This run uses the ASAP7 PDK with modified .lib files. The gates' delay, capacitance and power values were changed, so the results differ from those of the original ASAP7. The other PDK files (.lef, .gds, wire RC) are unchanged.

### src/rtl/pipe_hazard_ctrl_if.sv
// Pipeline-control bundle between the hazard sequencer (slave) and the datapath (master).
// Signal suffixes are from the sequencer's point of view.
interface pipe_hazard_ctrl_if #(
  parameter int CNT_W = 16
);
  logic [4:0]       id_rs_i;
  logic [4:0]       id_rt_i;
  logic             id_uses_rt_i;
  logic             ex_mem_read_i;
  logic [4:0]       ex_num_write_i;
  logic             branch_taken_i;
  logic             mem_access_i;
  logic             dmem_ready_i;
  logic             pc_en_o;
  logic             if_id_en_o;
  logic             id_ex_en_o;
  logic             ex_mem_en_o;
  logic             if_id_flush_o;
  logic             id_ex_flush_o;
  logic             mem_wb_bubble_o;
  logic             dmem_req_o;
  logic             mem_err_o;
  logic [CNT_W-1:0] stall_cycles_o;

  modport slave (
    input  id_rs_i, id_rt_i, id_uses_rt_i, ex_mem_read_i, ex_num_write_i,
           branch_taken_i, mem_access_i, dmem_ready_i,
    output pc_en_o, if_id_en_o, id_ex_en_o, ex_mem_en_o, if_id_flush_o,
           id_ex_flush_o, mem_wb_bubble_o, dmem_req_o, mem_err_o, stall_cycles_o
  );

  modport master (
    output id_rs_i, id_rt_i, id_uses_rt_i, ex_mem_read_i, ex_num_write_i,
           branch_taken_i, mem_access_i, dmem_ready_i,
    input  pc_en_o, if_id_en_o, id_ex_en_o, ex_mem_en_o, if_id_flush_o,
           id_ex_flush_o, mem_wb_bubble_o, dmem_req_o, mem_err_o, stall_cycles_o
  );
endinterface

### src/rtl/pipe_hazard_ctrl.sv
// Stall/flush sequencer for a 5-stage pipeline: load-use bubbles, branch squashes,
// multi-cycle data-memory waits with timeout, and a saturating stall-cycle counter.
module pipe_hazard_ctrl #(
  parameter int MEM_TIMEOUT = 15,
  parameter int CNT_W       = 16
) (
  input  logic                clk,
  input  logic                rst_n,
  pipe_hazard_ctrl_if.slave   bus
);

  typedef enum logic [0:0] {RUN = 1'b0, MEM_WAIT = 1'b1} state_t;

  state_t           state_q, state_d;
  logic [7:0]       wait_cnt_q, wait_cnt_d;
  logic             mem_err_q, mem_err_d;
  logic [CNT_W-1:0] stall_q;

  logic lu_hazard_s;
  logic pc_en_s, if_id_en_s, id_ex_en_s, ex_mem_en_s;
  logic if_id_flush_s, id_ex_flush_s, mem_wb_bubble_s, dmem_req_s;

  // Load-use detection against the instruction currently in ID
  always_comb begin
    lu_hazard_s = bus.ex_mem_read_i && (bus.ex_num_write_i != 5'd0) &&
                  ((bus.ex_num_write_i == bus.id_rs_i) ||
                   (bus.id_uses_rt_i && (bus.ex_num_write_i == bus.id_rt_i)));
  end

  // Next-state and pipeline control decode
  always_comb begin
    state_d         = state_q;
    wait_cnt_d      = wait_cnt_q;
    mem_err_d       = mem_err_q;
    pc_en_s         = 1'b0;
    if_id_en_s      = 1'b0;
    id_ex_en_s      = 1'b0;
    ex_mem_en_s     = 1'b0;
    if_id_flush_s   = 1'b0;
    id_ex_flush_s   = 1'b0;
    mem_wb_bubble_s = 1'b1;
    dmem_req_s      = 1'b0;

    // pipe_go: memory side is not stalling, so apply branch > load-use > normal
    case (state_q)
      RUN: begin
        dmem_req_s = bus.mem_access_i;
        if (bus.mem_access_i && !bus.dmem_ready_i) begin
          state_d    = MEM_WAIT;
          wait_cnt_d = 8'd1;
        end else begin
          mem_wb_bubble_s = 1'b0;
          pipe_go();
        end
      end
      MEM_WAIT: begin
        dmem_req_s = 1'b1;
        if (bus.dmem_ready_i) begin
          mem_wb_bubble_s = 1'b0;
          state_d         = RUN;
          wait_cnt_d      = 8'd0;
          pipe_go();
        end else if (wait_cnt_q < 8'(MEM_TIMEOUT)) begin
          wait_cnt_d = wait_cnt_q + 8'd1;
        end else begin
          // Abandon: release the pipeline but keep the write suppressed
          dmem_req_s  = 1'b0;
          pc_en_s     = 1'b1;
          if_id_en_s  = 1'b1;
          id_ex_en_s  = 1'b1;
          ex_mem_en_s = 1'b1;
          mem_err_d   = 1'b1;
          state_d     = RUN;
          wait_cnt_d  = 8'd0;
        end
      end
      default: begin
        state_d    = RUN;
        wait_cnt_d = 8'd0;
      end
    endcase
  end

  function automatic void pipe_go();
    if (bus.branch_taken_i) begin
      pc_en_s       = 1'b1;
      if_id_en_s    = 1'b1;
      id_ex_en_s    = 1'b1;
      ex_mem_en_s   = 1'b1;
      if_id_flush_s = 1'b1;
      id_ex_flush_s = 1'b1;
    end else if (lu_hazard_s) begin
      pc_en_s       = 1'b0;
      if_id_en_s    = 1'b0;
      id_ex_en_s    = 1'b1;
      id_ex_flush_s = 1'b1;
      ex_mem_en_s   = 1'b1;
    end else begin
      pc_en_s     = 1'b1;
      if_id_en_s  = 1'b1;
      id_ex_en_s  = 1'b1;
      ex_mem_en_s = 1'b1;
    end
  endfunction

  // State, timeout counter, sticky error and saturating stall counter
  always_ff @(posedge clk or negedge rst_n) begin
    if (!rst_n) begin
      state_q    <= RUN;
      wait_cnt_q <= 8'd0;
      mem_err_q  <= 1'b0;
      stall_q    <= '0;
    end else begin
      state_q    <= state_d;
      wait_cnt_q <= wait_cnt_d;
      mem_err_q  <= mem_err_d;
      if (!pc_en_s && (stall_q != {CNT_W{1'b1}})) begin
        stall_q <= stall_q + {{(CNT_W-1){1'b0}}, 1'b1};
      end else begin
        stall_q <= stall_q;
      end
    end
  end

  // Reset forces the safe control pattern independent of state
  assign bus.pc_en_o         = rst_n ? pc_en_s         : 1'b0;
  assign bus.if_id_en_o      = rst_n ? if_id_en_s      : 1'b0;
  assign bus.id_ex_en_o      = rst_n ? id_ex_en_s      : 1'b0;
  assign bus.ex_mem_en_o     = rst_n ? ex_mem_en_s     : 1'b0;
  assign bus.if_id_flush_o   = rst_n ? if_id_flush_s   : 1'b0;
  assign bus.id_ex_flush_o   = rst_n ? id_ex_flush_s   : 1'b0;
  assign bus.mem_wb_bubble_o = rst_n ? mem_wb_bubble_s : 1'b1;
  assign bus.dmem_req_o      = rst_n ? dmem_req_s      : 1'b0;
  assign bus.mem_err_o       = mem_err_q;
  assign bus.stall_cycles_o  = stall_q;

endmodule
### src/flat_wrapper.sv
// flat-port wrapper written by rule: the top's interface ports become plain ports
module pipe_hazard_ctrl_flat 
#(
  parameter int MEM_TIMEOUT = 15,
  parameter int CNT_W       = 16
)
  (clk, rst_n, bus_id_rs_i, bus_id_rt_i, bus_id_uses_rt_i, bus_ex_mem_read_i, bus_ex_num_write_i, bus_branch_taken_i, bus_mem_access_i, bus_dmem_ready_i, bus_pc_en_o, bus_if_id_en_o, bus_id_ex_en_o, bus_ex_mem_en_o, bus_if_id_flush_o, bus_id_ex_flush_o, bus_mem_wb_bubble_o, bus_dmem_req_o, bus_mem_err_o, bus_stall_cycles_o);
  pipe_hazard_ctrl_if #(.CNT_W(CNT_W)) bus_i ();
  input  logic clk;
  input  logic rst_n;
  input wire logic [$bits(bus_i.id_rs_i)-1:0] bus_id_rs_i;
  input wire logic [$bits(bus_i.id_rt_i)-1:0] bus_id_rt_i;
  input wire logic [$bits(bus_i.id_uses_rt_i)-1:0] bus_id_uses_rt_i;
  input wire logic [$bits(bus_i.ex_mem_read_i)-1:0] bus_ex_mem_read_i;
  input wire logic [$bits(bus_i.ex_num_write_i)-1:0] bus_ex_num_write_i;
  input wire logic [$bits(bus_i.branch_taken_i)-1:0] bus_branch_taken_i;
  input wire logic [$bits(bus_i.mem_access_i)-1:0] bus_mem_access_i;
  input wire logic [$bits(bus_i.dmem_ready_i)-1:0] bus_dmem_ready_i;
  output wire logic [$bits(bus_i.pc_en_o)-1:0] bus_pc_en_o;
  output wire logic [$bits(bus_i.if_id_en_o)-1:0] bus_if_id_en_o;
  output wire logic [$bits(bus_i.id_ex_en_o)-1:0] bus_id_ex_en_o;
  output wire logic [$bits(bus_i.ex_mem_en_o)-1:0] bus_ex_mem_en_o;
  output wire logic [$bits(bus_i.if_id_flush_o)-1:0] bus_if_id_flush_o;
  output wire logic [$bits(bus_i.id_ex_flush_o)-1:0] bus_id_ex_flush_o;
  output wire logic [$bits(bus_i.mem_wb_bubble_o)-1:0] bus_mem_wb_bubble_o;
  output wire logic [$bits(bus_i.dmem_req_o)-1:0] bus_dmem_req_o;
  output wire logic [$bits(bus_i.mem_err_o)-1:0] bus_mem_err_o;
  output wire logic [$bits(bus_i.stall_cycles_o)-1:0] bus_stall_cycles_o;
  assign bus_i.id_rs_i = bus_id_rs_i;
  assign bus_i.id_rt_i = bus_id_rt_i;
  assign bus_i.id_uses_rt_i = bus_id_uses_rt_i;
  assign bus_i.ex_mem_read_i = bus_ex_mem_read_i;
  assign bus_i.ex_num_write_i = bus_ex_num_write_i;
  assign bus_i.branch_taken_i = bus_branch_taken_i;
  assign bus_i.mem_access_i = bus_mem_access_i;
  assign bus_i.dmem_ready_i = bus_dmem_ready_i;
  assign bus_pc_en_o = bus_i.pc_en_o;
  assign bus_if_id_en_o = bus_i.if_id_en_o;
  assign bus_id_ex_en_o = bus_i.id_ex_en_o;
  assign bus_ex_mem_en_o = bus_i.ex_mem_en_o;
  assign bus_if_id_flush_o = bus_i.if_id_flush_o;
  assign bus_id_ex_flush_o = bus_i.id_ex_flush_o;
  assign bus_mem_wb_bubble_o = bus_i.mem_wb_bubble_o;
  assign bus_dmem_req_o = bus_i.dmem_req_o;
  assign bus_mem_err_o = bus_i.mem_err_o;
  assign bus_stall_cycles_o = bus_i.stall_cycles_o;
  pipe_hazard_ctrl #(.MEM_TIMEOUT(MEM_TIMEOUT), .CNT_W(CNT_W)) u_core (.clk(clk), .rst_n(rst_n), .bus(bus_i));
endmodule
### config.mk
export PLATFORM = asap7
export DESIGN_NAME = pipe_hazard_ctrl_flat
export DESIGN_NICKNAME = d
export VERILOG_FILES = /design/src/rtl/pipe_hazard_ctrl_if.sv /design/src/rtl/pipe_hazard_ctrl.sv /design/src/flat_wrapper.sv
export SDC_FILE = /design/constraint.sdc
export NUM_CORES = 1
export LEC_CHECK = 0
export BC_NLDM_LIB_FILES = /design/modified/asap7sc7p5t_AO_RVT_FF_nldm_211120.lib /design/modified/asap7sc7p5t_INVBUF_RVT_FF_nldm_220122.lib /design/modified/asap7sc7p5t_OA_RVT_FF_nldm_211120.lib /design/modified/asap7sc7p5t_SIMPLE_RVT_FF_nldm_211120.lib /design/modified/asap7sc7p5t_SEQ_RVT_FF_nldm_220123.lib
export BUFFER_PORTS_ARGS = -buffer_cell BUFx2_ASAP7_75t_R
export CAP_MARGIN = 40
export CORE_MARGIN = 1.2
export CORE_UTILIZATION = 45
export CORNER = BC
export DETAILED_ROUTE_END_ITERATION = 6
export GPL_TIMING_DRIVEN = 0
export PLACE_DENSITY = 0.7
export SKIP_CTS_REPAIR_TIMING = 1
export SKIP_LAST_GASP = 1
export SYNTH_ARGS = -nofsm -noshare
export SYNTH_HDL_FRONTEND = slang
export SYNTH_SLANG_ARGS = --single-unit
### constraint.sdc
# times in ps, capacitances in fF
create_clock -name clk -period 359 [get_ports clk]
set_input_delay 35.9 -clock clk [delete_from_list [all_inputs] [get_ports clk]]
set_output_delay 35.9 -clock clk [all_outputs]
set_load 1 [all_outputs]
### asap7_excerpts/config.mk
# From asap7/config.mk (excerpt)
# The design's config.mk overrides what is set with ?=.
export DONT_USE_CELLS          = *x1p*_ASAP7* *xp*_ASAP7*
export DONT_USE_CELLS          += SDF* ICG*
export MIN_ROUTING_LAYER       ?= M2
export MIN_CLK_ROUTING_LAYER   ?= M4
export MAX_ROUTING_LAYER       ?= M7
### asap7_excerpts/tech.lef
# From asap7/lef/asap7_tech_1x_201209.lef (excerpt)
LAYER M1
  TYPE ROUTING ;
  DIRECTION VERTICAL ;
  PITCH 0.036 ;
  WIDTH 0.018 ;
END M1
LAYER M2
  TYPE ROUTING ;
  DIRECTION HORIZONTAL ;
  WIDTH 0.018 ;
  PITCH 0.045 0.036 ;
END M2
LAYER M3
  TYPE ROUTING ;
  DIRECTION VERTICAL ;
  PITCH 0.036 ;
  WIDTH 0.018 ;
END M3
LAYER M4
  TYPE ROUTING ;
  DIRECTION HORIZONTAL ;
  PITCH 0.048 ;
  WIDTH 0.024 ;
END M4
LAYER M5
  TYPE ROUTING ;
  DIRECTION VERTICAL ;
  PITCH 0.048 ;
  WIDTH 0.024 ;
END M5
LAYER M6
  TYPE ROUTING ;
  DIRECTION HORIZONTAL ;
  PITCH 0.064 ;
  WIDTH 0.032 ;
END M6
LAYER M7
  TYPE ROUTING ;
  DIRECTION VERTICAL ;
  PITCH 0.064 ;
  WIDTH 0.032 ;
  TYPE ROUTING ;
  DIRECTION VERTICAL ;
END M7
# From asap7/lef/asap7sc7p5t_28_R_1x_220121a.lef (excerpt)
SITE asap7sc7p5t
  CLASS CORE ;
  SIZE 0.054 BY 0.270 ;
END asap7sc7p5t
### asap7_excerpts/setRC.tcl
# From asap7/setRC.tcl (excerpt)
# kohm/um and fF/um, for estimates until the routed wires are extracted.
set_layer_rc -layer M2 -resistance 4.62311E-02 -capacitance 1.84542E-01
set_layer_rc -layer M3 -resistance 3.63251E-02 -capacitance 1.53955E-01
set_layer_rc -layer M4 -resistance 2.03083E-02 -capacitance 1.89434E-01
set_layer_rc -layer M5 -resistance 1.93005E-02 -capacitance 1.71593E-01
set_layer_rc -layer M6 -resistance 1.18619E-02 -capacitance 1.76146E-01
set_layer_rc -layer M7 -resistance 1.25311E-02 -capacitance 1.47030E-01
set_wire_rc -signal -resistance 3.23151E-02 -capacitance 1.73323E-01
set_wire_rc -clock -resistance 5.13971E-02 -capacitance 1.44549E-01
### asap7_excerpts/modified/cells.lib
/* modified .lib (not the original values) */
/* Excerpt of the modified library that the flow read. It holds, for a selection of cell families,
   the type with the most instances after synthesis of run 1. It also covers part of the worst setup
   path after synthesis of run 1. Delay tables are given for some arcs of that path, cut to the rows
   and columns near its slews and loads. Further tables are examples, with their first few index
   points only. Units and nominal conditions, the same in each file, are given once. Other cells,
   attributes and tables are omitted. */
/* /design/modified/asap7sc7p5t_AO_RVT_FF_nldm_211120.lib (modified) */
library (asap7sc7p5t_AO_RVT_FF_nldm_211120) {
  delay_model : table_lookup;
  capacitive_load_unit (1,ff);
  leakage_power_unit : "1pW";
  time_unit : "1ps";
  voltage_unit : "1V";
  nom_voltage : 0.77;
  lu_table_template (delay_template_7x7_x1) {
    variable_1 : input_net_transition;
    variable_2 : total_output_net_capacitance;
  }
  cell (AO21x1_ASAP7_75t_R) {
    area : 0.08748;
    leakage_power () {
      value : 89.3965;
    }
    pin (Y) {
      direction : output;
      function : "(A1 * A2) + (B)";
      timing () {
        related_pin : "A1";
        timing_sense : positive_unate;
        timing_type : combinational;
        cell_rise (delay_template_7x7_x1) {
          index_1 ("5, 10");
          index_2 ("0.72, 1.44");
          values ( \
            "12.0594, 14.2841", \
            "12.9181, 15.1464" \
          );
        }
      }
    }
    pin (A1) {
      direction : input;
      capacitance : 0.79361;
      rise_capacitance : 0.79361;
      fall_capacitance : 0.782844;
    }
    pin (A2) {
      direction : input;
      capacitance : 0.811741;
      rise_capacitance : 0.811741;
      fall_capacitance : 0.811521;
    }
    pin (B) {
      direction : input;
      capacitance : 0.812113;
      rise_capacitance : 0.802327;
      fall_capacitance : 0.812113;
    }
  }
}
/* /design/modified/asap7sc7p5t_INVBUF_RVT_FF_nldm_220122.lib (modified) */
library (asap7sc7p5t_INVBUF_RVT_FF_nldm_211120) {
  lu_table_template (delay_template_7x7_x1) {
    variable_1 : input_net_transition;
    variable_2 : total_output_net_capacitance;
  }
  power_lut_template (power_template_7x7_x1) {
    variable_1 : input_transition_time;
    variable_2 : total_output_net_capacitance;
  }
  cell (BUFx2_ASAP7_75t_R) {
    area : 0.0729;
    leakage_power () {
      value : 166.999;
    }
    pin (Y) {
      direction : output;
      function : "A";
    }
    pin (A) {
      direction : input;
      capacitance : 0.859793;
      rise_capacitance : 0.859793;
      fall_capacitance : 0.859292;
    }
  }
  cell (BUFx6f_ASAP7_75t_R) {
    area : 0.1458;
    pin (Y) {
      direction : output;
      function : "A";
      timing () {
        related_pin : "A";
        timing_sense : positive_unate;
        timing_type : combinational;
        cell_fall (delay_template_7x7_x1) {
          index_1 ("20, 40");
          index_2 ("2.88, 5.76, 11.52, 23.04");
          values ( \
            "8.87792, 9.76574, 11.2293, 13.848", \
            "11.2615, 12.1986, 13.73, 16.4052" \
          );
        }
      }
    }
    pin (A) {
      direction : input;
      capacitance : 1.98641;
      rise_capacitance : 1.98641;
      fall_capacitance : 1.98113;
    }
  }
  cell (INVx1_ASAP7_75t_R) {
    area : 0.04374;
    leakage_power () {
      value : 57.4045;
    }
    pin (Y) {
      direction : output;
      function : "!A";
      timing () {
        related_pin : "A";
        timing_sense : negative_unate;
        timing_type : combinational;
        cell_rise (delay_template_7x7_x1) {
          index_1 ("5, 10, 20");
          index_2 ("0.72, 1.44");
          values ( \
            "3.4492, 4.76071", \
            "4.43076, 5.87751", \
            "5.81985, 7.74158" \
          );
        }
      }
      internal_power () {
        related_pin : "A";
        rise_power (power_template_7x7_x1) {
          index_1 ("5, 10");
          index_2 ("0.72, 1.44");
          values ( \
            "0.113963, 0.117372", \
            "0.109727, 0.111778" \
          );
        }
      }
    }
    pin (A) {
      direction : input;
      capacitance : 0.916179;
      rise_capacitance : 0.916129;
      fall_capacitance : 0.916179;
    }
  }
}
/* /design/modified/asap7sc7p5t_OA_RVT_FF_nldm_211120.lib (modified) */
library (asap7sc7p5t_OA_RVT_FF_nldm_211120) {
  lu_table_template (delay_template_7x7_x1) {
    variable_1 : input_net_transition;
    variable_2 : total_output_net_capacitance;
  }
  cell (OA21x2_ASAP7_75t_R) {
    area : 0.10206;
    leakage_power () {
      value : 138.52;
    }
    pin (Y) {
      direction : output;
      function : "(A1 * B) + (A2 * B)";
      timing () {
        related_pin : "A1";
        timing_sense : positive_unate;
        timing_type : combinational;
        cell_rise (delay_template_7x7_x1) {
          index_1 ("5, 10, 20");
          index_2 ("1.44, 2.88");
          values ( \
            "9.31026, 10.8166", \
            "10.1802, 11.687", \
            "11.8481, 13.3394" \
          );
        }
      }
    }
    pin (A1) {
      direction : input;
      capacitance : 0.828598;
      rise_capacitance : 0.817561;
      fall_capacitance : 0.828598;
    }
    pin (A2) {
      direction : input;
      capacitance : 0.868977;
      rise_capacitance : 0.868977;
      fall_capacitance : 0.868884;
    }
    pin (B) {
      direction : input;
      capacitance : 0.85267;
      rise_capacitance : 0.85267;
      fall_capacitance : 0.843198;
    }
  }
}
/* /design/modified/asap7sc7p5t_SIMPLE_RVT_FF_nldm_211120.lib (modified) */
library (asap7sc7p5t_SIMPLE_RVT_FF_nldm_250407) {
  lu_table_template (delay_template_7x7) {
    variable_1 : input_net_transition;
    variable_2 : total_output_net_capacitance;
  }
  power_lut_template (power_template_7x7) {
    variable_1 : input_transition_time;
    variable_2 : total_output_net_capacitance;
  }
  cell (AND3x2_ASAP7_75t_R) {
    area : 0.10206;
    pin (Y) {
      direction : output;
      function : "(A * B * C)";
      timing () {
        related_pin : "C";
        timing_sense : positive_unate;
        timing_type : combinational;
        cell_fall (delay_template_7x7) {
          index_1 ("5, 10, 20");
          index_2 ("2.88, 5.76");
          values ( \
            "13.1354, 16.3255", \
            "14.6107, 17.8064", \
            "17.3631, 20.5709" \
          );
        }
      }
    }
    pin (A) {
      direction : input;
      capacitance : 0.994272;
      rise_capacitance : 0.992963;
      fall_capacitance : 0.994272;
    }
    pin (B) {
      direction : input;
      capacitance : 0.930749;
      rise_capacitance : 0.930749;
      fall_capacitance : 0.914052;
    }
    pin (C) {
      direction : input;
      capacitance : 0.981187;
      rise_capacitance : 0.981187;
      fall_capacitance : 0.963188;
    }
  }
  cell (AND4x2_ASAP7_75t_R) {
    area : 0.11664;
    cell_leakage_power : 86.6536;
    leakage_power () {
      value : 86.6536;
    }
    pin (Y) {
      direction : output;
      function : "(A * B * C * D)";
    }
    pin (A) {
      direction : input;
      capacitance : 0.998409;
      rise_capacitance : 0.996767;
      fall_capacitance : 0.998409;
    }
    pin (B) {
      direction : input;
      capacitance : 0.932736;
      rise_capacitance : 0.932736;
      fall_capacitance : 0.916128;
    }
    pin (C) {
      direction : input;
      capacitance : 0.929278;
      rise_capacitance : 0.929278;
      fall_capacitance : 0.912132;
    }
    pin (D) {
      direction : input;
      capacitance : 0.956229;
      rise_capacitance : 0.956229;
      fall_capacitance : 0.937644;
    }
  }
  cell (NAND2x1_ASAP7_75t_R) {
    area : 0.08748;
    cell_leakage_power : 160.65;
    leakage_power () {
      value : 160.65;
    }
    pin (Y) {
      direction : output;
      function : "(!A) + (!B)";
      timing () {
        related_pin : "A";
        timing_sense : negative_unate;
        timing_type : combinational;
        cell_rise (delay_template_7x7) {
          index_1 ("5, 10, 20");
          index_2 ("0.72, 1.44");
          values ( \
            "7.13454, 8.97662", \
            "8.64246, 10.4955", \
            "11.3108, 13.5156" \
          );
        }
      }
    }
    pin (A) {
      direction : input;
      capacitance : 1.07898;
      rise_capacitance : 1.07898;
      fall_capacitance : 1.04531;
    }
    pin (B) {
      direction : input;
      capacitance : 1.08055;
      rise_capacitance : 1.07894;
      fall_capacitance : 1.08055;
    }
  }
  cell (NOR2x1_ASAP7_75t_R) {
    area : 0.08748;
    cell_leakage_power : 102.297;
    leakage_power () {
      value : 102.297;
    }
    pin (Y) {
      direction : output;
      function : "(!A * !B)";
      timing () {
        related_pin : "A";
        timing_sense : negative_unate;
        timing_type : combinational;
        cell_rise (delay_template_7x7) {
          index_1 ("5, 10");
          index_2 ("0.72, 1.44, 2.88");
          values ( \
            "4.05001, 5.1776, 7.38302", \
            "4.77748, 5.94106, 8.15752" \
          );
        }
      }
    }
    pin (A) {
      direction : input;
      capacitance : 1.35091;
      rise_capacitance : 1.30541;
      fall_capacitance : 1.35091;
    }
    pin (B) {
      direction : input;
      capacitance : 1.3692;
      rise_capacitance : 1.3692;
      fall_capacitance : 1.36677;
    }
  }
  cell (OR3x1_ASAP7_75t_R) {
    area : 0.08748;
    cell_leakage_power : 125.956;
    leakage_power () {
      value : 125.956;
    }
    pin (Y) {
      direction : output;
      function : "(A) + (B) + (C)";
    }
    pin (A) {
      direction : input;
      capacitance : 0.77136;
      rise_capacitance : 0.77136;
      fall_capacitance : 0.769911;
    }
    pin (B) {
      direction : input;
      capacitance : 0.723561;
      rise_capacitance : 0.709723;
      fall_capacitance : 0.723561;
    }
    pin (C) {
      direction : input;
      capacitance : 0.762596;
      rise_capacitance : 0.747132;
      fall_capacitance : 0.762596;
    }
  }
  cell (OR4x1_ASAP7_75t_R) {
    area : 0.10206;
    pin (Y) {
      direction : output;
      function : "(A) + (B) + (C) + (D)";
      timing () {
        related_pin : "D";
        timing_sense : positive_unate;
        timing_type : combinational;
        cell_fall (delay_template_7x7) {
          index_1 ("10, 20");
          index_2 ("1.44, 2.88, 5.76, 11.52");
          values ( \
            "28.8565, 33.5115, 41.3552, 55.3313", \
            "30.3555, 35.0103, 42.8397, 56.8314" \
          );
        }
      }
    }
    pin (A) {
      direction : input;
      capacitance : 0.775177;
      rise_capacitance : 0.775177;
      fall_capacitance : 0.773348;
    }
    pin (B) {
      direction : input;
      capacitance : 0.724101;
      rise_capacitance : 0.71053;
      fall_capacitance : 0.724101;
    }
    pin (C) {
      direction : input;
      capacitance : 0.722554;
      rise_capacitance : 0.707606;
      fall_capacitance : 0.722554;
    }
    pin (D) {
      direction : input;
      capacitance : 0.743923;
      rise_capacitance : 0.727671;
      fall_capacitance : 0.743923;
    }
  }
  cell (OR5x1_ASAP7_75t_R) {
    area : 0.11664;
    pin (Y) {
      direction : output;
      function : "(A) + (B) + (C) + (D) + (E)";
      timing () {
        related_pin : "D";
        timing_sense : positive_unate;
        timing_type : combinational;
        cell_fall (delay_template_7x7) {
          index_1 ("10, 20, 40");
          index_2 ("0.72, 1.44");
          values ( \
            "31.6293, 34.7741", \
            "33.2661, 36.4108", \
            "36.0282, 39.2015" \
          );
        }
      }
    }
    pin (A) {
      direction : input;
      capacitance : 0.669461;
      rise_capacitance : 0.669461;
      fall_capacitance : 0.667214;
    }
    pin (B) {
      direction : input;
      capacitance : 0.616524;
      rise_capacitance : 0.603079;
      fall_capacitance : 0.616524;
    }
    pin (C) {
      direction : input;
      capacitance : 0.614159;
      rise_capacitance : 0.600062;
      fall_capacitance : 0.614159;
    }
    pin (D) {
      direction : input;
      capacitance : 0.614638;
      rise_capacitance : 0.599446;
      fall_capacitance : 0.614638;
    }
    pin (E) {
      direction : input;
      capacitance : 0.662746;
      rise_capacitance : 0.646586;
      fall_capacitance : 0.662746;
    }
  }
  cell (TIEHIx1_ASAP7_75t_R) {
    area : 0.04374;
    cell_leakage_power : 0.951331;
    leakage_power () {
      value : 0.951331;
    }
    pin (H) {
      direction : output;
      function : "1";
    }
  }
  cell (XNOR2x1_ASAP7_75t_R) {
    area : 0.17496;
    pin (Y) {
      direction : output;
      function : "(A * B) + (!A * !B)";
      timing () {
        related_pin : "B";
        timing_sense : non_unate;
        timing_type : combinational;
        cell_rise (delay_template_7x7) {
          index_1 ("5, 10");
          index_2 ("0.72, 1.44");
          values ( \
            "4.56863, 5.75225", \
            "5.30547, 6.48186" \
          );
        }
      }
    }
    pin (A) {
      direction : input;
      capacitance : 1.89978;
      rise_capacitance : 1.84934;
      fall_capacitance : 1.89978;
    }
    pin (B) {
      direction : input;
      capacitance : 1.92014;
      rise_capacitance : 1.90399;
      fall_capacitance : 1.92014;
    }
  }
  cell (XNOR2x2_ASAP7_75t_R) {
    area : 0.16038;
    cell_leakage_power : 290.206;
    leakage_power () {
      value : 290.206;
    }
    pin (Y) {
      direction : output;
      function : "(A * B) + (!A * !B)";
      internal_power () {
        related_pin : "B";
        rise_power (power_template_7x7) {
          index_1 ("5, 10");
          index_2 ("1.44, 2.88, 5.76");
          values ( \
            "1.02501, 1.04118, 1.05491", \
            "1.01522, 1.03042, 1.04499" \
          );
        }
      }
    }
    pin (A) {
      direction : input;
      capacitance : 1.22293;
      rise_capacitance : 1.21569;
      fall_capacitance : 1.22293;
    }
    pin (B) {
      direction : input;
      capacitance : 1.1462;
      rise_capacitance : 1.1462;
      fall_capacitance : 1.03759;
    }
  }
}
/* /design/modified/asap7sc7p5t_SEQ_RVT_FF_nldm_220123.lib (modified) */
library (asap7sc7p5t_SEQ_RVT_FF_nldm_220123) {
  lu_table_template (delay_template_7x7) {
    variable_1 : input_net_transition;
    variable_2 : total_output_net_capacitance;
  }
  power_lut_template (passive_power_template_7x1) {
    variable_1 : input_transition_time;
  }
  cell (DFFASRHQNx1_ASAP7_75t_R) {
    area : 0.37908;
    leakage_power () {
      value : 423.29;
    }
    pin (QN) {
      direction : output;
      function : "IQN";
      timing () {
        related_pin : "CLK";
        timing_sense : non_unate;
        timing_type : rising_edge;
        cell_fall (delay_template_7x7) {
          index_1 ("5, 10, 20");
          index_2 ("2.88, 5.76");
          values ( \
            "33.6648, 40.6007", \
            "34.772, 41.7059", \
            "36.7914, 43.7256" \
          );
        }
      }
    }
    pin (CLK) {
      direction : input;
      capacitance : 0.538373;
      rise_capacitance : 0.538373;
      fall_capacitance : 0.538165;
      internal_power () {
        when : "(!D * !RESETN * !SETN * !QN)";
        rise_power (passive_power_template_7x1) {
          index_1 ("5, 10, 20");
          values ( \
            "0.30105, 0.296694, 0.292475" \
          );
        }
      }
    }
    pin (D) {
      direction : input;
      capacitance : 0.667069;
      rise_capacitance : 0.667069;
      fall_capacitance : 0.663947;
    }
    pin (RESETN) {
      direction : input;
      capacitance : 0.859113;
      rise_capacitance : 0.859113;
      fall_capacitance : 0.856324;
    }
    pin (SETN) {
      direction : input;
      capacitance : 1.24597;
      rise_capacitance : 1.24346;
      fall_capacitance : 1.24597;
    }
    ff (IQN,IQNN) {
      clear : "!SETN";
      clocked_on : "CLK";
      next_state : "!D";
      preset : "!RESETN";
    }
  }
}
Results with the modified .lib:
# ---- Cells and area after synthesis of run 1, for the excerpt's cell types
# cell_type n total_area_um2
set synth_cell_usage {}
lappend synth_cell_usage {INVx1 25 1.094}
lappend synth_cell_usage {DFFASRHQNx1 22 8.340}
lappend synth_cell_usage {XNOR2x2 12 1.925}
lappend synth_cell_usage {XNOR2x1 11 1.925}
lappend synth_cell_usage {NOR2x1 11 0.962}
lappend synth_cell_usage {AO21x1 7 0.612}
lappend synth_cell_usage {AND4x2 5 0.583}
lappend synth_cell_usage {AND3x2 5 0.510}
lappend synth_cell_usage {OA21x2 5 0.510}
lappend synth_cell_usage {OR3x1 5 0.437}
lappend synth_cell_usage {BUFx2 5 0.364}
lappend synth_cell_usage {OR4x1 2 0.204}
lappend synth_cell_usage {NAND2x1 2 0.175}
lappend synth_cell_usage {BUFx6f 1 0.146}
lappend synth_cell_usage {OR5x1 1 0.117}
lappend synth_cell_usage {TIEHIx1 1 0.044}
lappend synth_cell_usage {{types not in the excerpt (10)} 22 2.449}
lappend synth_cell_usage {{all cells} 142 20.397}

# ---- Cell delays on the worst setup path before layout of run 1
# Ideal clock, no wire load.
dict set report synth_path_start {
  path_type {reg-to-reg}
  launch_clock_arrival_ps 0.0
}
# cell_type pins edge_in_out input_transition_ps fanout load_cap_fF arc_delay_ps out_arrival_ps
set synth_arcs {}
lappend synth_arcs {DFFASRHQNx1 {CLK to QN} {rise to fall} 0.0 4 4.91 37.4 37.4}
lappend synth_arcs {OR4x2 {B to Y} {fall to fall} 26.2 3 3.33 38.0 75.5}
lappend synth_arcs {OR5x1 {D to Y} {fall to fall} 17.0 1 0.74 32.9 108.4}
lappend synth_arcs {OR4x1 {D to Y} {fall to fall} 11.4 3 3.03 34.1 142.5}
lappend synth_arcs {OR4x2 {D to Y} {fall to fall} 21.2 5 5.52 41.7 184.2}
lappend synth_arcs {BUFx6f {A to Y} {fall to fall} 22.5 10 9.91 11.1 195.3}
lappend synth_arcs {AND3x2 {C to Y} {fall to fall} 6.6 2 3.27 14.0 209.4}
lappend synth_arcs {XNOR2x1 {B to Y} {fall to rise} 9.4 1 0.67 5.1 214.5}
dict set report synth_capture {
  arrival_ps 214.5
  required_ps 348.3
  setup_slack_ps 133.8
}

Results with the modified .lib:
==> results of run 1 <==
final timing paths:
check                           slack, ps                                        to                                     start  cells past startpoint
worst min register to register         29          u_core.bus.mem_err_o$_DFFE_PN0P_          u_core.bus.mem_err_o$_DFFE_PN0P_                      1
worst max-delay path                   97                               bus_pc_en_o          u_core.wait_cnt_q[0]$_DFFE_PN0P_                     10
worst max register to register        122  u_core.bus.stall_cycles_o[1]$_DFFE_PN0P_  u_core.bus.stall_cycles_o[1]$_DFFE_PN0P_                      7
min in group clk                       29          u_core.bus.mem_err_o$_DFFE_PN0P_          u_core.bus.mem_err_o$_DFFE_PN0P_                      1
worst min-delay path                   21          u_core.wait_cnt_q[1]$_DFFE_PN0P_                                     rst_n                      1
max in group asynchronous             327          u_core.bus.mem_err_o$_DFFE_PN0P_                                     rst_n                      1
registers in the layout, indices dropped and copies added (netlist names):
name and count:
u_core.bus.stall_cycles_o 16, u_core.state_q 1, u_core.bus.mem_err_o 1, u_core.wait_cnt_q 4
critical path, delay by kind of cell (launching register included):
family | cells | cell delay [ps]
flops | 1 | 44
simple gates | 3 | 73
compound gates | 2 | 34
buf+inv | 5 | 52
where the power goes:
part           total, mW  switching, mW  internal [mW]
clock network     0.0634         0.0323         0.0311
logic              0.166         0.0841         0.0818
registers          0.184         0.0568          0.127
total              0.413          0.173          0.240
logic make-up after synthesis:
group / Yosys count / share of synthesized area [%]
AND/OR/NAND/NOR: 45 / 21.5
other: 1 / 0.214
XOR/XNOR: 23 / 18.9
flip-flops: 22 / 40.9
AO/OA/AOI/OAI: 20 / 10.7
buffers and inverters: 31 / 7.86
routing by layer:
| layer | vias up | part of all wire [%] | routed length (µm) |
|---|---|---|---|
| M1 | 569 | - | - |
| M2 | 754 | 37 | 141 |
| M3 | 80 | 49 | 187 |
| M4 | 24 | 9.9 | 38 |
| M5 | 0 | 4.4 | 17 |
| M6 | 0 | 0 | 0 |
| M7 | - | 0 | 0 |
final cells by class:
type | instances | area share, %
buffer | 6 | 1.92
clock buffer | 4 | 1.70
inverter | 25 | 4.12
multi-input combinational | 88 | 39.3
sequential | 22 | 31.4
tap | 48 | 5.28
tie | 22 | 3.63
timing repair buffer | 46 | 12.6
Yosys cell counts (5+ instances only):
master       count
INVx1           25
DFFASRHQNx1     22
XNOR2x2         12
NOR2x1          11
XNOR2x1         11
AO21x1           7
AND3x1           5
AND3x2           5
AND4x2           5
BUFx2            5
OA21x2           5
OR3x1            5
through the flow:
stage	cell area, µm²	hold WS, ps	total power [mW]	setup WS [ps]
2_1_floorplan	21.3	23.7	0.291	134
3_3_place_gp	26.1	28.3	0.350	123
3_5_place_dp	26.1	28.6	0.354	121
4_1_cts	26.5	21.5	0.416	97.0
5_1_grt	26.5	20.8	0.429	90.7
6_report	26.5	20.5	0.413	96.7
==> metrics.csv, run 1 <==
stage,metric,value,unit
status,status,"complete, no violations",
worst_setup_path,critPathMostFrequentCell,BUFx2,
drt,drt-total-wl,384,µm
worst_setup_path,end_kind,primary output,
die,ios,47,
yosys,synth_flop_cell,DFFASRHQNx1,
drt,viasPerCell,5.47,
yosys,synthesis.area,20.4,µm²
die,rows,24,
layout,regArea,8.34,µm²
placement,portBuffers,46,
global_route,use_m4,2.47,%
global_route,overflow,0,
timing,setup_viol,0,
yosys,ys_async_sr_fraction,100,%
timing,slew-limit-headroom,83.9,%
power,power.density,15600,nW/µm²
yosys,synth_cell_types,26,
yosys,netlist_instances,142,
timing,period_share,73.1,%
timing,tightest_slew,51.6,ps
die,die_x,9.13,µm
cts,cts_made_buffers,3,
yosys,ys.warnings.count,1,
global_route,first_global_vias,1480,
power,p_leak,25.8,nW
worst_setup_path,critPathSlowestCell,DFFASRHQNx1,
layout,drive_above_1_share,42.3,%
worst_setup_path,path_max_fanout,10,
yosys,netlist.area_leader.share,40.9,%
drt,firstDrtPassIters,2,
timing,tns,0,ps
power,peakVddDrop,2890,µV
global_route,grt_usage,5.87,%
placement,gp_congestion,0.506,
yosys,synth_top_area_cell,DFFASRHQNx1,
timing,max_freq,3810,MHz
drt,dr.first_iter.drc_count,19,
die,core,43.0,µm²
timing,slew_viol_final,0,
placement,dp.cells,257,
yosys,synth.yosys.seq_area_share,40.9,%
timing,period_needed,262,ps
global_route,busiest_layer,M3,
layout,multiInputGateArea,10.4,µm²
die,dieArea,83.4,µm²
cts,h-tree-depth,1,
timing,worst_clock_skew,2.24,ps
die,initial_core_util,47.4,%
layout,fill_cells,229,
global_route,use_m3,11.9,%
global_route,grt_start_max_net_pins,28,
layout,final_cell_mix,"BUFx2, INVx1, DFFASRHQNx1, TIEHIx1, XNOR2x2",
drt,dr_total_vias,1427,
worst_setup_path,crit_path_start_kind,register,
worst_setup_path,crit_chain,OR3x1 > OR3x1 > OA211x2 > BUFx2 > AO21x1 > BUFx2 > BUFx2 > NOR2x1 > BUFx2 > BUFx2,
worst_setup_path,critPathKind,reg -> out,
drt,drc,0,
drt,drtAntennaViolNets,0,
layout,layout_commonest_cell,BUFx2,
yosys,synth_seq_cells,22,
die,die_h,9.13,µm
timing,rsz0062_at_grt,false,
min_path,hp-class,in -> async,
cts,clock_path_buffers,2,
worst_setup_path,cp.required,323,ps
layout,fin_util,61.6,%
cts,clk_latency,20,ps
layout,layout.nets,236,
yosys,syn_avg_cell_area,0.144,µm²
layout,synthToLayoutAreaGrowth,30.0,%
layout,antenna-diode-count,0,
layout,final_cells,261,
worst_setup_path,cp.arrival,226,ps
cts,path_clk_slew,16,ps
cts,cts_root_buffer,BUFx2,
placement,dp_hpwl,327,µm
flow_run,drv_cap,0,
drt,routedWlPerCell,1.47,µm
worst_setup_path,crit_path_max_incr_delay,44,ps
cts,cts_tree,built,
yosys,yosys-top-cells-area,"DFFASRHQNx1, XNOR2x1, XNOR2x2",
timing,hold_violations,0,
global_route,grt_pass1_wl,660,µm
cts,clkSinkCount,22,
global_route,grt_use_m2,11.7,%
(Power assumes the default switching activity.)
==> run 2, diff against run 1 <==
- PLACE_DENSITY: 0.7 -> 0.72
- clock period: 359 -> 210 ps (I/O delays scaled with it)
Results with the modified .lib:
==> run 2 against run 1 <==
The flow now finishes with violations (setup timing). Register-to-register slack worse by 130 ps. Wire length rose by 9.4%. Worst setup slack got worse by 100 ps. Critical path type is now reg -> reg.
==> metrics.csv, run 2 (synthesis gave the netlist of run 1 again) <==
stage,metric,value,unit,change
status,status,finished with violations,,"was complete, no violations"
status,violations,setup timing,,
timing,period_share,103,%,
power,power.total,735,µW,was 413 µW
placement,portBuffers,46,,unchanged
timing,setup_viol,14,,was 0
drt,firstDrtPassIters,2,,unchanged
layout,layout_commonest_cell,BUFx2,,unchanged
power,internal_power,426,µW,was 240 µW
power,p_sw_share,42.1,%,was 41.9%
timing,period_needed,216,ps,
die,die_h,9.13,µm,unchanged
die,die_x,9.13,µm,unchanged
cts,cts_made_buffers,3,,unchanged
timing,rsz0062_at_grt,true,,was false
cts,cts_root_buffer,BUFx2,,unchanged
power,power.density,26400,nW/µm²,"was 15,600 nW/µm²"
worst_setup_path,timing.rr.start,u_core.bus.stall_cycles_o[1]$_DFFE_PN0P_,,unchanged
timing,slew-limit-headroom,82.2,%,was 83.9%
layout,antenna-diode-count,0,,unchanged
layout,synthToLayoutAreaGrowth,36.5,%,was 30.0%
global_route,grt_start_max_net_pins,28,,unchanged
die,initial_core_util,47.4,%,unchanged
layout,final_cell_mix,"BUFx2, INVx1, DFFASRHQNx1, TIEHIx1, BUFx3",,"was BUFx2, INVx1, DFFASRHQNx1, TIEHIx1, XNOR2x2"
drt,drtAntennaViolNets,0,,unchanged
die,core,43.0,µm²,unchanged
global_route,grt_pass1_wl,657,µm,was 660 µm
drt,viasPerCell,5.58,,was 5.47
placement,dp_hpwl,333,µm,was 327 µm
layout,final_cells,275,,was 261
power,power.share.clock,11.8,%,was 15.4%
cts,h-tree-depth,1,,unchanged
cts,clk_latency,20,ps,about the same
worst_setup_path,critPathKind,reg -> reg,,was reg -> out
layout,drive_above_1_share,46.7,%,was 42.3%
global_route,first_global_vias,1503,,"was 1,480"
timing,slew_viol_final,0,,unchanged
timing,hold_violations,0,,unchanged
power,comb_power_share,47.7,%,was 40.2%
cts,path_clk_slew,16,ps,about the same
die,dieArea,83.4,µm²,unchanged
die,rows,24,,unchanged
power,p_leak,28.8,nW,was 25.8 nW
drt,drc,0,,unchanged
worst_setup_path,crit_path_start_kind,register,,unchanged
worst_setup_path,r2r_cells,9,,was 7
global_route,grt_usage,5.96,%,was 5.87%
layout,largest_reg_flops,16,,unchanged
timing,worst_clock_skew,1.97,ps,was 2.24 ps
timing,timing.final.ws_setup,-6.02,ps,was 96.7 ps
die,ios,47,,unchanged
placement,gp_congestion,0.512,,was 0.506
power,peakVddDrop,5160,µV,was 2890 µV
flow_run,drv_cap,0,,unchanged
cts,clkSinkCount,22,,unchanged
timing,tightest_slew,57.0,ps,was 51.6 ps
drt,dr_total_vias,1535,,"was 1,427"
global_route,overflow,0,,unchanged
min_path,hp-class,in -> async,,unchanged
worst_setup_path,crit_chain,BUFx3 > OR4x2 > OR5x1 > OR4x1 > OR4x2 > BUFx3 > BUFx4f > AND3x2 > XNOR2x1,,was OR3x1 > OR3x1 > OA211x2 > BUFx2 > AO21x1 > BUFx2 > BUFx2 > NOR2x1 > BUFx2 > BUFx2
worst_setup_path,worst_r2r_endpoint,u_core.bus.stall_cycles_o[10]$_DFFE_PN0P_,,was u_core.bus.stall_cycles_o[1]$_DFFE_PN0P_
placement,dp.cells,257,,unchanged
worst_setup_path,critPathSlowestCell,OR4x2,,was DFFASRHQNx1
power,pwr-share-seq,40.5,%,was 44.5%
cts,cts_tree,built,,unchanged
drt,drt-total-wl,420,µm,was 384 µm
cts,clock_path_buffers,2,,unchanged
timing,max_freq,4630,MHz,
worst_setup_path,cp.arrival,226,ps,about the same
worst_setup_path,crit_path_max_incr_delay,36,ps,was 44 ps
drt,dr.first_iter.drc_count,22,,was 19
worst_setup_path,cp.required,220,ps,was 323 ps
drt,routedWlPerCell,1.53,µm,was 1.47 µm
layout,fill_cells,239,,was 229
layout,layout.nets,250,,was 236
power,switchingPower,309,µW,was 173 µW
worst_setup_path,regToRegSetupSlack,-6,ps,was 122 ps
worst_setup_path,end_kind,register,,was primary output
worst_setup_path,path_max_fanout,6,,was 10
run 2: changes by cell type in the layout (fill, tap and decap cells not counted), sizes merged:
| cell | change |
|---|---|
| BUF | +14 |
run 2: cell type report:
type	instances	area [µm²]	area share, %
multi-input combinational	88	10.5	37.7
sequential	22	8.34	30.0
timing repair buffer	61	4.69	16.9
tap	48	1.40	5.03
inverter	25	1.09	3.93
tie	22	0.962	3.46
buffer	5	0.525	1.89
clock buffer	4	0.335	1.20
run 2: how the worst max path moves through the flow:
stage                                        startpoint                                        end  slack (ps)  cells past startpoint
4_1_cts                u_core.wait_cnt_q[0]$_DFFE_PN0P_                                bus_pc_en_o         -35                     10
6_report       u_core.bus.stall_cycles_o[1]$_DFFE_PN0P_  u_core.bus.stall_cycles_o[10]$_DFFE_PN0P_          -6                      9
5_1_grt        u_core.bus.stall_cycles_o[3]$_DFFE_PN0P_   u_core.bus.stall_cycles_o[1]$_DFFE_PN0P_         -10                      8
2_1_floorplan  u_core.bus.stall_cycles_o[1]$_DFFE_PN0P_   u_core.bus.stall_cycles_o[1]$_DFFE_PN0P_         -11                      7
3_3_place_gp   u_core.bus.stall_cycles_o[1]$_DFFE_PN0P_   u_core.bus.stall_cycles_o[1]$_DFFE_PN0P_         -22                      7
3_5_place_dp   u_core.bus.stall_cycles_o[1]$_DFFE_PN0P_   u_core.bus.stall_cycles_o[1]$_DFFE_PN0P_         -22                      7
run 2: per-layer routing:
| layer | wire (µm) | vias up | global-route usage (%) | part of all wire (%) |
|---|---|---|---|---|
| M7 | 0 | - | 0 | 0 |
| M6 | 0 | 0 | 0 | 0 |
| M5 | 20 | 0 | 2.82 | 4.8 |
| M4 | 38 | 24 | 2.33 | 9.0 |
| M3 | 217 | 87 | 12.6 | 52 |
| M2 | 144 | 829 | 11.2 | 34 |
| M1 | - | 595 | - | - |
run 2: power groups by stage:
stage | Sequential [mW] | Combinational, mW | Clock, mW
6_report | 0.298 | 0.351 | 0.0870
5_1_grt | 0.301 | 0.366 | 0.0941
4_1_cts | 0.314 | 0.288 | 0.0890
3_5_place_dp | 0.318 | 0.288 | 0
3_3_place_gp | 0.315 | 0.282 | 0
2_1_floorplan | 0.309 | 0.188 | 0
run 2: per-stage QoR:
| stage | setup WS [ps] | area [µm²] | hold WS (ps) | utilization [%] | setup TNS (ps) |
|---|---|---|---|---|---|
| floorplan | -11.1 | 21.3 | 8.83 | - | -128 |
| global placement | -21.5 | 26.1 | 27.7 | 60.6 | -291 |
| detailed placement | -22.1 | 26.1 | 27.8 | 60.6 | -297 |
| CTS | -35.0 | 26.4 | 6.67 | 61.3 | -375 |
| global route | -9.80 | 27.8 | 6.53 | 64.7 | -116 |
| finish | -6.02 | 27.8 | 5.75 | 64.7 | -63.7 |
run 2: critical path, delay by kind of cell (launching register included):
kind                      cells  cell delay (ps)
DFF                           1               30
and+or+nand+nor               5              138
buffers and inverters         3               29
xor gates and xnor gates      1                5
==> run 3, diff against run 2 <==
- CORE_MARGIN: 1.2 -> 1
Results with the modified .lib:
==> run 3 against run 2 <==
The flow still finishes with violations (setup timing). Clock power rose by 25%. Worst hold slack got worse by 1.3 ps. Highest routed layer unchanged. First-iteration DRC count fell by 9.1%. Cell count rose by 1.1%. Critical path depth fell by 2. Critical path type unchanged.
==> metrics.csv, run 3 (synthesis gave the netlist of run 1 again) <==
stage,metric,value,unit,change
status,status,finished with violations,,unchanged
status,violations,setup timing,,unchanged
cts,path_clk_slew,18,ps,was 16 ps
timing,max_freq,4390,MHz,was 4630 MHz
cts,clock_path_buffers,2,,unchanged
layout,regArea,8.34,µm²,unchanged
timing,hold_violations,0,,unchanged
die,dieArea,76.2,µm²,was 83.4 µm²
die,core,43.4,µm²,was 43.0 µm²
power,internal_power,452,µW,was 426 µW
cts,cts_root_buffer,BUFx2,,unchanged
power,switchingPower,316,µW,was 309 µW
timing,rsz0062_at_grt,true,,unchanged
placement,pre_cts_slack,-22.8,ps,was -22.1 ps
layout,antenna-diode-count,0,,unchanged
drt,drtAntennaViolNets,0,,unchanged
layout,largest_reg_flops,16,,unchanged
die,die_x,8.73,µm,was 9.13 µm
die,initial_core_util,47.0,%,was 47.4%
cts,clkSinkCount,22,,unchanged
power,pwr-share-seq,39.2,%,was 40.5%
power,power.total,768,µW,was 735 µW
placement,gp_congestion,0.523,,was 0.512
cts,h-tree-depth,1,,unchanged
global_route,grt_usage,6.95,%,was 5.96%
layout,drive_above_1_share,47.8,%,was 46.7%
timing,whs,4.47,ps,was 5.75 ps
layout,layout_commonest_cell,BUFx2,,unchanged
min_path,hp-class,in -> async,,unchanged
worst_setup_path,regToRegSetupSlack,-18,ps,was -6 ps
drt,viasPerCell,5.64,,was 5.58
global_route,overflow,0,,unchanged
drt,dr_total_vias,1567,,"was 1,535"
die,die_h,8.73,µm,was 9.13 µm
drt,drt-total-wl,430,µm,was 420 µm
cts,cts_tree,built,,unchanged
global_route,grt_pass1_wl,675,µm,was 657 µm
worst_setup_path,cp.required,221,ps,was 220 ps
die,rows,24,,unchanged
flow_run,drv_cap,0,,unchanged
timing,timing.final.ws_setup,-18.0,ps,was -6.02 ps
timing,tightest_slew,53.3,ps,was 57.0 ps
worst_setup_path,timing.rr.start,u_core.bus.stall_cycles_o[1]$_DFFE_PN0P_,,unchanged
layout,final_cells,278,,was 275
cts,clk_latency,21,ps,was 20 ps
power,p_leak,29.8,nW,was 28.8 nW
power,power.density,26900,nW/µm²,"was 26,400 nW/µm²"
layout,fin_area,28.5,µm²,was 27.8 µm²
timing,worst_clock_skew,2.30,ps,was 1.97 ps
layout,multiInputGateArea,10.7,µm²,was 10.5 µm²
power,power.share.clock,14.2,%,was 11.8%
timing,period_needed,228,ps,was 216 ps
timing,setup_viol,15,,was 14
worst_setup_path,worst_r2r_endpoint,u_core.bus.stall_cycles_o[12]$_DFFE_PN0P_,,was u_core.bus.stall_cycles_o[10]$_DFFE_PN0P_
power,p_sw_share,41.2,%,was 42.1%
worst_setup_path,critPathLaunch,u_core.bus.stall_cycles_o[1]$_DFFE_PN0P_,,unchanged
timing,tns,-216,ps,was -63.7 ps
layout,fill_cells,238,,was 239
worst_setup_path,critPathKind,reg -> reg,,unchanged
worst_setup_path,end_kind,register,,unchanged
drt,firstDrtPassIters,3,,was 2
timing,period_share,109,%,was 103%
placement,dp.cells,257,,unchanged
drt,routedWlPerCell,1.55,µm,was 1.53 µm
worst_setup_path,r2r_cells,7,,was 9
timing,slew_viol_final,0,,unchanged
global_route,first_global_vias,1548,,"was 1,503"
layout,fin_util,65.7,%,was 64.7%
layout,layout.nets,253,,was 250
layout,final_cell_mix,"BUFx2, INVx1, DFFASRHQNx1, TIEHIx1, BUFx3",,unchanged
die,ios,47,,unchanged
power,peakVddDrop,4530,µV,was 5160 µV
worst_setup_path,path_max_fanout,4,,was 6
placement,dp_hpwl,331,µm,was 333 µm
layout,synthToLayoutAreaGrowth,39.7,%,was 36.5%
timing,slew-limit-headroom,83.4,%,was 82.2%
global_route,grt_start_max_net_pins,28,,unchanged
drt,dr.first_iter.drc_count,20,,was 22
power,comb_power_share,46.5,%,was 47.7%
worst_setup_path,cp.arrival,239,ps,was 226 ps
placement,dpl_cell_area,26.1,µm²,unchanged
worst_setup_path,crit_path_start_kind,register,,unchanged
worst_setup_path,crit_path_end,u_core.bus.stall_cycles_o[12]$_DFFE_PN0P_,,was u_core.bus.stall_cycles_o[10]$_DFFE_PN0P_
drt,drc,0,,unchanged
cts,cts_made_buffers,3,,unchanged
placement,portBuffers,46,,unchanged
run 3: cell count changes in the layout (fill, tap and decap cells not counted), sizes merged:
| cell | before | now |
|---|---|---|
| BUF | 70 | 73 |
run 3: power groups by stage:
stage	Sequential [mW]	Clock [mW]	Combinational [mW]
after floorplan	0.309	0	0.188
after global routing	0.307	0.115	0.374
final	0.301	0.109	0.357
after global placement	0.315	0	0.280
after detailed placement	0.318	0	0.286
after CTS	0.315	0.110	0.287
run 3: worst max-delay path, cell delays in order (launching register included):
cell and delay, ps:
DFFASRHQNx1 40, OR4x2 38, OR5x1 34, OR4x1 33, OR4x2 40, BUFx3 10, AND5x1 17, XNOR2x1 5
run 3: cell type report:
| type | instances | share of cell area (%) |
|---|---|---|
| plain buffers | 5 | 2.35 |
| clock buffers | 4 | 1.59 |
| inverters | 25 | 3.84 |
| multi-input cells | 88 | 37.4 |
| flip-flops and latches | 22 | 29.3 |
| well taps | 48 | 4.91 |
| tie cells | 22 | 3.38 |
| repair buffers | 64 | 17.3 |
run 3: how the worst min path moves through the flow:
stage	slack, ps	to	startpoint
2_1_floorplan	9	u_core.bus.mem_err_o$_DFFE_PN0P_	rst_n
3_3_place_gp	27	u_core.bus.stall_cycles_o[15]$_DFFE_PN0P_	rst_n
3_5_place_dp	28	u_core.bus.stall_cycles_o[12]$_DFFE_PN0P_	rst_n
4_1_cts	6	u_core.bus.stall_cycles_o[12]$_DFFE_PN0P_	rst_n
5_1_grt	5	u_core.bus.stall_cycles_o[12]$_DFFE_PN0P_	rst_n
6_report	4	u_core.bus.stall_cycles_o[15]$_DFFE_PN0P_	rst_n
run 3: per-layer routing:
metal  GRT usage (%)  wire (µm)  vias up
M5              3.42         28        0
M6                 0          0        0
M7                 0          0        -
M4              2.09         33       37
M3              15.7        234       98
M1                 -          -      602
M2              12.5        133      830
